==> src/rtl/conv_out_quant.sv <==
// Output-side requantizer for the serial conv stage: round, shift, ReLU, saturate,
// with framing passed through alongside a per-word channel index and a sticky framing checker.
module conv_out_quant #(
   parameter int DATA_IN_WIDTH  = 24,
   parameter int DATA_OUT_WIDTH = 8,
   parameter int SHIFT          = 8,
   parameter int RELU           = 1,
   parameter int CHANNEL_NUM    = 16,
   parameter int LINE_WORDS     = 3584,
   localparam int CH_W          = (CHANNEL_NUM > 1) ? $clog2(CHANNEL_NUM) : 1
) (
   input  logic                             clk,
   input  logic                             reset_n,
   input  logic                             valid_i,
   input  logic [DATA_IN_WIDTH-1:0]         data_i,
   input  logic                             sop_i,
   input  logic                             eop_i,
   input  logic                             sof_i,
   input  logic                             eof_i,
   input  logic                             err_clr_i,
   output logic signed [DATA_OUT_WIDTH-1:0] data_o,
   output logic                             data_valid_o,
   output logic                             sop_o,
   output logic                             eop_o,
   output logic                             sof_o,
   output logic                             eof_o,
   output logic [CH_W-1:0]                  ch_o,
   output logic                             err_len_o,
   output logic                             err_frame_o
);

   localparam int DI    = DATA_IN_WIDTH;
   localparam int DO    = DATA_OUT_WIDTH;
   localparam int CNT_W = $clog2(LINE_WORDS + 2);
   localparam logic signed [DI:0] RND  = (DI+1)'((64'd1 << SHIFT) >> 1);
   localparam logic signed [DI:0] SMAX = (DI+1)'((64'd1 << (DO - 1)) - 64'd1);
   localparam logic signed [DI:0] SMIN = ~SMAX;
   localparam logic [CNT_W-1:0]   LW      = CNT_W'(LINE_WORDS);
   localparam logic [CH_W-1:0]    CH_LAST = CH_W'(CHANNEL_NUM - 1);

   typedef struct packed {
      logic sop;
      logic eop;
      logic sof;
      logic eof;
   } flags_t;

   typedef enum logic [1:0] {IDLE, LINE, FRAME} state_t;

   logic [2:0]            vld_pipe_q, vld_pipe_d;
   flags_t [2:0]          flg_pipe_q, flg_pipe_d;
   logic [2:0][CH_W-1:0]  ch_pipe_q, ch_pipe_d;
   logic signed [DI:0]    r_q, r_d, s_q, s_d;
   logic signed [DO-1:0]  q_q, q_d;
   logic [CH_W-1:0]       ch_cnt_q, ch_cnt_d, ch_word;
   flags_t                flg_in;
   state_t                state_q, state_d;
   logic [CNT_W-1:0]      word_cnt_q, word_cnt_d, word_inc;
   logic                  err_len_q, err_len_d, err_frame_q, err_frame_d;
   logic                  set_len, set_frame;

   always_comb begin
      flg_in   = {sop_i, eop_i, sof_i, eof_i} & {4{valid_i}};
      ch_word  = sop_i ? '0 : ch_cnt_q;
      ch_cnt_d = ch_cnt_q;
      if (valid_i)
         ch_cnt_d = (ch_word == CH_LAST) ? '0 : ch_word + 1'b1;
      vld_pipe_d = {vld_pipe_q[1:0], valid_i};
      flg_pipe_d = {flg_pipe_q[1:0], flg_in};
      ch_pipe_d  = {ch_pipe_q[1:0], (valid_i ? ch_word : CH_W'(0))};
      // One extra bit of headroom keeps the rounding add from wrapping.
      r_d = $signed({data_i[DI-1], data_i}) + RND;
      s_d = r_q >>> SHIFT;
      if (RELU != 0 && s_d[DI])
         s_d = '0;
      q_d = s_q[DO-1:0];
      if (s_q > SMAX)
         q_d = SMAX[DO-1:0];
      else if (s_q < SMIN)
         q_d = SMIN[DO-1:0];
   end

   always_comb begin
      state_d    = state_q;
      word_cnt_d = word_cnt_q;
      set_len    = 1'b0;
      set_frame  = 1'b0;
      // Count saturates one past LINE_WORDS so an overlong line trips err_len only once.
      word_inc   = (word_cnt_q > LW) ? word_cnt_q : word_cnt_q + 1'b1;
      if (valid_i) begin
         if ((eof_i && !eop_i) || (sof_i && !sop_i))
            set_frame = 1'b1;
         if (sop_i) begin
            case (state_q)
               IDLE:    if (!sof_i) set_frame = 1'b1;
               FRAME:   if (sof_i)  set_frame = 1'b1;
               default: set_frame = 1'b1;
            endcase
            if (state_q != IDLE || sof_i) begin
               state_d    = LINE;
               word_cnt_d = CNT_W'(1);
            end
         end else if (state_q == LINE) begin
            word_cnt_d = word_inc;
            if (!eop_i && word_cnt_q == LW)
               set_len = 1'b1;
         end else begin
            set_frame = 1'b1;
         end
         // eop closes whatever line is open after the sop handling above.
         if (eop_i && state_d == LINE) begin
            if (word_cnt_d != LW)
               set_len = 1'b1;
            state_d    = eof_i ? IDLE : FRAME;
            word_cnt_d = '0;
         end
      end
      err_len_d   = set_len   | (err_len_q   & ~err_clr_i);
      err_frame_d = set_frame | (err_frame_q & ~err_clr_i);
   end

   always_ff @(posedge clk or negedge reset_n) begin
      if (!reset_n) begin
         vld_pipe_q  <= '0;
         flg_pipe_q  <= '0;
         ch_pipe_q   <= '0;
         r_q         <= '0;
         s_q         <= '0;
         q_q         <= '0;
         ch_cnt_q    <= '0;
         state_q     <= IDLE;
         word_cnt_q  <= '0;
         err_len_q   <= 1'b0;
         err_frame_q <= 1'b0;
      end else begin
         vld_pipe_q  <= vld_pipe_d;
         flg_pipe_q  <= flg_pipe_d;
         ch_pipe_q   <= ch_pipe_d;
         r_q         <= r_d;
         s_q         <= s_d;
         q_q         <= q_d;
         ch_cnt_q    <= ch_cnt_d;
         state_q     <= state_d;
         word_cnt_q  <= word_cnt_d;
         err_len_q   <= err_len_d;
         err_frame_q <= err_frame_d;
      end
   end

   assign data_o       = q_q;
   assign data_valid_o = vld_pipe_q[2];
   assign sop_o        = flg_pipe_q[2].sop;
   assign eop_o        = flg_pipe_q[2].eop;
   assign sof_o        = flg_pipe_q[2].sof;
   assign eof_o        = flg_pipe_q[2].eof;
   assign ch_o         = ch_pipe_q[2];
   assign err_len_o    = err_len_q;
   assign err_frame_o  = err_frame_q;

endmodule
==> config.mk <==
export PLATFORM = ihp-sg13g2
export DESIGN_NAME = conv_out_quant
export DESIGN_NICKNAME = d
export VERILOG_FILES = /design/src/rtl/conv_out_quant.sv
export SDC_FILE = /design/constraint.sdc
export NUM_CORES = 1
export LEC_CHECK = 0
export CAP_MARGIN = 30
export CORE_MARGIN = 20
export CORE_UTILIZATION = 57
export CTS_CLUSTER_DIAMETER = 200
export DETAILED_ROUTE_END_ITERATION = 7
export DONT_BUFFER_PORTS = 1
export PLACE_DENSITY = 0.89
export SYNTH_ARGS = -nofsm -noshare
export SYNTH_HDL_FRONTEND = slang
export SYNTH_SLANG_ARGS = --single-unit
export TNS_END_PERCENT = 10
==> constraint.sdc <==
create_clock -name clk -period 4.8 [get_ports clk]
set_input_delay 1.2 -clock clk [delete_from_list [all_inputs] [get_ports clk]]
set_output_delay 1.2 -clock clk [all_outputs]
set_load 0.005 [all_outputs]
Word-level counts from Yosys, hierarchy flattened
Index checks and enable logic that the tools add are counted.
{"block": "totals", "register_bits": 96, "inputBits": 32, "output_inout_bits": 19}
{"block": "op_classes", "add_sub_neg": 3, "n_lt_le_gt_ge": 3, "n_eq_ne": 6, "n_mux": 30, "bitwise": 6, "reduce_logical": 10}
{"cell": "$mux W12", "n": 6}
{"cell": "$add A24 B9 Y25 const B", "n": 1}
{"cell": "$lt A17 B8 Y1 const B", "n": 1}
{"cell": "$gt A16 B7 Y1 const B", "n": 1}
{"cell": "$mux W16", "n": 1}
{"cell": "$mux W8", "n": 2}
{"cell": "$add A12 B1 Y12 const B", "n": 1}
{"cell": "$eq A12 B12 Y1 const B", "n": 1}
{"cell": "$gt A12 B12 Y1 const B", "n": 1}
{"cell": "$mux W1", "n": 12}
{"cell": "$mux W4", "n": 3}
{"cell": "$ne A12 B12 Y1 const B", "n": 1}
{"cell": "$mux W2", "n": 5}
{"cell": "$add A4 B1 Y4 const B", "n": 1}
{"cell": "$and A4 B4 Y4", "n": 1}
{"cell": "$eq A2 B1 Y1 const B", "n": 2}
{"cell": "$eq A4 B4 Y1 const B", "n": 1}
{"cell": "$logic_and A1 B1 Y1", "n": 4}
{"cell": "$and A1 B1 Y1", "n": 2}
{"cell": "$eq A2 B2 Y1 const B", "n": 1}
{"cell": "$logic_not A1 Y1", "n": 2}
{"cell": "$logic_not A2 Y1", "n": 1}
{"cell": "$logic_or A1 B1 Y1", "n": 2}
{"cell": "$or A1 B1 Y1", "n": 2}
{"cell": "3 further kinds", "n": 3}

Depth between registers and ports, before layout
Gate-level depths: netlist of the first run.
{"block": "logic_depth", "depth_word": 10, "ltp_mapped": 8}

Worst setup path before layout of the first run
No wires, ideal clock.
{"block": "synth_path", "path_type": "input to register", "start": "in data_i[10]", "end": "reg r_q[23]", "setup_time_ns": 0.122, "arrival_time_ns": 2.242, "required_ns": 4.678, "path_slack_ns": 2.436, "stages": 6, "n_path_buf": 0, "path_cell_list": "and4_2 nand4_1 nor3_2 and4_1 and3_1 xor2_1"}
{"block": "synth_between", "elab_chain_len": 1}
{"element": "start, declared", "line": "15", "rtl": "input logic [DATA_IN_WIDTH-1:0] data_i,"}
{"element": "$add A24 B9 Y25", "line": "72", "rtl": "r_d = $signed({data_i[DI-1], data_i}) + RND;"}
{"element": "via r_d[23]", "line": "53", "rtl": "logic signed [DI:0] r_q, r_d, s_q, s_d;"}
{"element": "end signal, assigned", "line": "139", "rtl": "r_q <= r_d;"}
{"element": "end, declared", "line": "53"}
The timed path passes the listed nets, and every way through them passes these cells.
A chain may end at the register's enable or synchronous reset.

Worst setup path after layout of the first run
Same ends and word-level chain as after synthesis.

==> impl_results.md, run 1 <==
- Status: finished, violations left
- Failing checks: max-fanout violations
- Nets: 367
- Die H: 146 um
- Hpwl dp: 5.70 mm
- Avg Inst Size Synth: 20.1 sq um
- Final Skew: 0.00838 ns
- Cell count after placement: 316
- Total global-route track usage: 5.72%
- RSZ-0062 raised after global routing: false
- Min Tclk post-route: 2.15 ns
- Gate Count Post-Synth: 320
- Clock Latency Late Sink: 0.33 ns
- CORE AREA: 10800 sq um
- Tcrit/Tclk final: 44.7%
- Max-cap viol count: 0
- Worst Tran Pin Value: 0.323 ns
- Post-route cell area: 6830 sq um
- DRC: 0
- Die width: 146 um
- Routed Wire Length: 8.25 mm
- Routed WL per cell: 24.1 um
- Flops & latches, synth: 87
- Routed vias/inst: 6.43
- Clk sinks: 87
- Fin. Hold Viols: 0
- CTS Hold Bufs: 0
- WP data required: 5.00 ns
- Top FF cell, synth: dfrbpq_1
- Delay-heaviest family, CP: simple AND/OR/NAND/NOR gates
- Fill cells: 480
- Crit path largest cell delay: 0.26 ns
- Logic depth of the worst register-to-register path: 6
- Crit Path Category: input pin to flip-flop
- Vias in the first global route: 2159
- Placement Setup Slack: 2.32 ns
- Slowest stage cell, crit path: nand4_1
- TritonCTS clock tree: done
- Fin. max-slew vios: 0
- CTS resizes: 0
- Critical Path End Type: flip-flop
- Crit-path max FO: 4
- IO Pins: 51
- Worst hold path class: flip-flop to flip-flop
- Routability cong.: 0.493
- Setup Viol. Count Final: 0
- Sequential area share after synthesis: 66.4%
- Cell area after placement: 6390 sq um
- CP Cell Sequence: and4_2 > nand4_1 > nor3_2 > and4_1 > and3_1 > xor2_1
- CP Buf/Inv Count: 0
- Worst Hold Depth: 0
- Critical path startpoint category: input pin
- Total CTS buffers: 17
- Initial core utilization: 59.6%
- Initial antenna violation count: 0
- Pwr dens: 229 nW/um^2
- Layout area overhead: 6.41%
- Fmax: 0.466 GHz
- N_taps: 0
- Net Count, Synth: 352
- Clock slew seen by the registers of the worst setup and hold paths: 0.03 ns
- Max Root-Sink Buffers: 2
- First-pass GRT wire length: 13.8 mm
- Via count: 2199
- Share of cells above drive strength 1: 5.56%
- LEAKAGE: 0.293 uW
- Iteration-0 DRC count of the detailed router: 199
- Post-route ant nets: 0
- Final setup margin: 2.65 ns
- TritonRoute pass-1 iters: 4
- Slew headroom: 87.1%
- Die area: 21400 sq um
- Setup TNS: 0 ns
- Yosys Warn Count: 1
- I/O Buffers: 0
- Post-CTS setup buffer count: 0
- Worst IR Drop VDD: 0.00183 V
- Cell Count, Final, Fillers Out: 342
- Arr. time, crit path: 2.35 ns
- Max-fanout violation count: 1
- H-Tree Depth: 4
- Largest net degree at the start of global routing: 88
- Number of cell rows: 27
- Critical Path Stages: 6
- Cell variety after synth: 27
- Final Util: 63.4%
- Ant. Diodes: 0
- Syn Std Cell Area: 6420 sq um
- Root Buffer: buf_4
- Congestion Overflow GR: 0
registers in the layout, summed over array words and instances (netlist names), 2 cells and up:
name	flops
ch_pipe_d	8
data_o	7
r_q	17
word_cnt_q	12
vld_pipe_q	3
s_q	16
state_q	2
flg_pipe_d	8
ch_cnt_q	4
ch_o	4
power by group:
group | internal (uW) | switching, uW | total [uW]
clock network | 256 | 172 | 429
registers | 1030 | 22.6 | 1050
logic | 36.5 | 43.7 | 80.2
metal layers:
| metal | track usage [%] | routed length (um) | vias to the layer above |
|---|---|---|---|
| Metal5 | 0 | 0 | - |
| Metal1 | - | - | 1185 |
| Metal3 | 7.91 | 3250 | 35 |
| Metal4 | 0 | 186 | 0 |
| Metal2 | 16.0 | 4810 | 979 |
logic make-up after synthesis:
family,count (synthesis),synth area share (%)
simple gates,132,18.2
flops,87,66.4
compound gates,58,8.78
buf+inv,23,2.20
xor+xnor,18,4.07
mux,1,0.282
other cells,1,0.113
path summary, 6_finish.rpt:
| kind | start | to | slack, ns |
|---|---|---|---|
| hold / removal | ch_pipe_d[11] | ch_o[3] | 0.19 |
| min in group asynchronous | reset_n | r_q[23] | 0.98 |
| max in group asynchronous | reset_n | data_o[6] | 3.76 |
| setup reg to reg | state_q[0] | err_len_o | 3.18 |
| hold reg to reg | ch_pipe_d[11] | ch_o[3] | 0.19 |
| setup / recovery | data_i[10] | r_q[23] | 2.65 |
cells in the mapped netlist, drive strengths merged (6+ instances only):
| cell type | instances | area share [%] |
|---|---|---|
| a22oi | 8 | 1.4 |
| xor2 | 8 | 1.8 |
| nor2 | 26 | 2.9 |
| nor3 | 6 | 0.96 |
| a21oi | 15 | 2.1 |
| and2 | 7 | 0.99 |
| nor4 | 7 | 1.2 |
| inv | 14 | 1.2 |
| nand3 | 14 | 2.0 |
| or2 | 9 | 1.3 |
| xnor2 | 10 | 2.3 |
| buf | 9 | 1.0 |
| dfrbpq | 87 | 66 |
| nor2b | 23 | 3.2 |
| nand2 | 26 | 2.9 |
| o21ai | 29 | 4.1 |
cell type report:
type                    count  area (sq um)  share of cell area (%)
inverters                  14          76.2                    1.11
clock buffers              17           392                    5.73
multi-input cells         209          2010                    29.4
clock inverters             9          49.0                   0.717
tie cells                   1          7.26                   0.106
flip-flops and latches     87          4260                    62.4
repair buffers              5          36.3                   0.531
metrics by stage:
stage | power [uW] | hold slack, ns
6_report | 1560 | 0.192
5_1_grt | 1620 | 0.193
4_1_cts | 1570 | 0.192
3_5_place_dp | 1140 | 0.184
3_3_place_gp | 1140 | 0.184
2_1_floorplan | 1130 | 0.184
worst register-to-register path: cells and delay by family (launching register included):
kind	cells	stage delay, ns
AND/OR/NAND/NOR	4	0.92
multiplexers	1	0.24
flip-flops	1	0.24
AO/OA/AOI/OAI	1	0.09
placed cells by master (no fill, tap or decap):
cell type | synthesis | layout
buf_4 | 0 | 1
nand3b_1 | 1 | 1
a221oi_1 | 1 | 1
nor2_1 | 26 | 26
xor2_1 | 8 | 8
buf_1 | 9 | 5
a21o_1 | 5 | 5
nand3_1 | 14 | 14
inv_1 | 14 | 23
a21oi_1 | 15 | 15
and4_2 | 1 | 1
xnor2_1 | 10 | 10
nor2b_1 | 23 | 23
buf_8 | 0 | 16
tielo | 1 | 1
dfrbpq_1 | 87 | 87
mux2_1 | 1 | 1
nand2_1 | 26 | 26
nor3_1 | 5 | 5
or2_1 | 9 | 9
nand4_1 | 2 | 2
and2_1 | 7 | 7
nor4_1 | 7 | 7
o21ai_1 | 29 | 29
a22oi_1 | 8 | 8
nor3_2 | 1 | 1
nand2b_1 | 3 | 3
and4_1 | 3 | 3
and3_1 | 4 | 4
Note: power is estimated with default switching activity, not from simulation.
==> run 2: changes to the inputs <==
==> constraint.sdc (replaced) <==
create_clock -name clk -period 2.2 [get_ports clk]
set_input_delay 0.55 -clock clk [delete_from_list [all_inputs] [get_ports clk]]
set_output_delay 0.55 -clock clk [all_outputs]
set_load 0.005 [all_outputs]
==> impl_results.md, run 2 (synthesized netlist as in run 1, its figures left out) <==
- Status: finished, violations left
- Failing checks: max-fanout violations
- Largest net degree at the start of global routing: 88 (unchanged)
- Die width: 146 um (unchanged)
- H-Tree Depth: 4 (unchanged)
- Pwr dens: 501 nW/um^2 (+120%)
- R2R Setup Slk: 0.54 ns (-2.64 ns)
- Setup Viol. Count Final: 0 (unchanged)
- Crit-path max FO: 7 (+3)
- Root Buffer: buf_4
- Routed vias/inst: 6.54 (+1.7%)
- Fin. Hold Viols: 0 (unchanged)
- Logic depth of the worst register-to-register path: 6 (unchanged)
- IO Pins: 51 (unchanged)
- I/O Buffers: 0 (unchanged)
- Iteration-0 DRC count of the detailed router: 245 (+23%)
- Clock Latency Late Sink: 0.33 ns (about the same)
- Fmax: 0.604 GHz
- CTS resizes: 0 (unchanged)
- Max-cap viol count: 0 (unchanged)
- Initial antenna violation count: 0 (unchanged)
- CTS Hold Bufs: 0 (unchanged)
- Worst Hold Depth: 0 (unchanged)
- TritonCTS clock tree: done
- Commonest cells after routing, fill and taps aside: 87 x dfrbpq_1, 29 x o21ai_1, 26 x nand2_1, 26 x nor2_1
- Largest regs: r_q (17), s_q (16), word_cnt_q (12)
- Final Util: 63.4% (unchanged)
- RSZ-0062 raised after global routing: false
- Final Skew: 0.00571 ns (-0.00268 ns)
- Share of cells above drive strength 1: 5.56% (unchanged)
- Commonest non-fill, non-tap cell in the layout: dfrbpq_1
- Critical Path End Type: flip-flop
- Hold_sp: vld_pipe_q[1]
- Number of cell rows: 27 (unchanged)
- Layout area overhead: 6.41% (unchanged)
- Largest Register: r_q
- Total CTS buffers: 17 (unchanged)
- Max-fanout violation count: 1 (unchanged)
- Largest register FFs: 17 (unchanged)
- Slew headroom: 85.8% (-1.3 points)
- Routability cong.: 0.494 (+0.20%)
- Post-route ant nets: 0 (unchanged)
- DRC: 0 (unchanged)
- Vias in the first global route: 2120 (-1.8%)
- Fin. max-slew vios: 0 (unchanged)
- Post-CTS setup buffer count: 0 (unchanged)
- Setup TNS: 0 ns (unchanged)
- Clk sinks: 87 (unchanged)
- Max Root-Sink Buffers: 2 (unchanged)
- Routed Wire Length: 8.28 mm (+0.36%)
- Hold Path End: vld_pipe_q[2]
- Tcrit/Tclk final: 75.3%
- N_taps: 0 (unchanged)
- Reg-to-reg endpoint: err_len_o
- WP data required: 2.40 ns (-2.60 ns)
- Fill cells: 497 (+3.5%)
- Die H: 146 um (unchanged)
- TritonRoute pass-1 iters: 4 (unchanged)
- Hpwl dp: 5.72 mm (+0.36%)
- R2R Path Start: state_q[0]
- Die area: 21400 sq um (unchanged)
- Post-route cell area: 6830 sq um (unchanged)
- Worst IR Drop VDD: 0.00563 V (+210%)
- First-pass GRT wire length: 13.5 mm (-2.8%)
- Worst hold path class: flip-flop to flip-flop
- CORE AREA: 10800 sq um (unchanged)
- Min Tclk post-route: 1.66 ns
- Ant. Diodes: 0 (unchanged)
- Critical path startpoint category: flip-flop
- Congestion Overflow GR: 0 (unchanged)
- Nets: 367 (unchanged)
- Clock slew seen by the registers of the worst setup and hold paths: 0.04 ns (about the same)
- Initial core utilization: 59.6% (unchanged)
- Total global-route track usage: 5.52% (-0.20 points)
- Worst Tran Pin Value: 0.356 ns (+0.0328 ns)
- Arr. time, crit path: 1.85 ns (-0.50 ns)
- Via count: 2237 (+1.7%)
- Crit Path Category: flip-flop to flip-flop
- Routed WL per cell: 24.2 um (+0.36%)
- Cell area after placement: 6390 sq um (unchanged)
- LEAKAGE: 0.288 uW (-1.9%)
## run 2: cell counts in the layout (fill, tap and decap cells not counted)
No cell type changed its count.
## run 2: worst max-delay path by stage
stage,startpoint,endpoint,slack [ns],depth (start not counted)
final,state_q[0],err_len_o,0.54,6
after global routing,state_q[0],err_len_o,0.47,6
after CTS,state_q[0],err_len_o,0.57,6
after detailed placement,data_i[10],r_q[23],0.37,6
after global placement,data_i[10],r_q[23],0.39,6
after floorplan,data_i[10],r_q[23],0.49,6
## run 2: through the flow
| stage | worst slack (ns) | hold WS (ns) | power [uW] | cells |
|---|---|---|---|---|
| 2_1_floorplan | 0.486 | 0.184 | 2450 | 320 |
| 3_3_place_gp | 0.386 | 0.184 | 2480 | 316 |
| 3_5_place_dp | 0.368 | 0.184 | 2490 | 316 |
| 4_1_cts | 0.571 | 0.192 | 3440 | 342 |
| 5_1_grt | 0.468 | 0.196 | 3530 | 342 |
| 6_report | 0.543 | 0.192 | 3420 | 342 |
## run 2: final cells by class
type / instances / area, sq um / area share (%)
Clock inverter: 9 / 49.0 / 0.717
Sequential cell: 87 / 4260 / 62.4
Multi-Input combinational cell: 209 / 2010 / 29.4
Clock buffer: 17 / 392 / 5.73
Inverter: 14 / 76.2 / 1.11
Tie cell: 1 / 7.26 / 0.106
Timing Repair Buffer: 5 / 36.3 / 0.531
## run 2: worst max-delay path: stages, from the launching register on
cell      delay (ns)
dfrbpq_1        0.25
nor2b_1         0.21
nand3_1         0.24
nor3_1          0.36
mux2_1          0.24
nor4_1          0.14
a22oi_1         0.10
## run 2: per-layer routing
layer   GRT usage (%)  routed length (um)
Metal2           15.3                4730
Metal4              0                 190
Metal3           7.71                3340
Metal5              0                  14
## run 2: power by group
group | internal, uW | switching (uW)
registers | 2250 | 51.3
logic | 79.5 | 93.4
clock network | 559 | 388
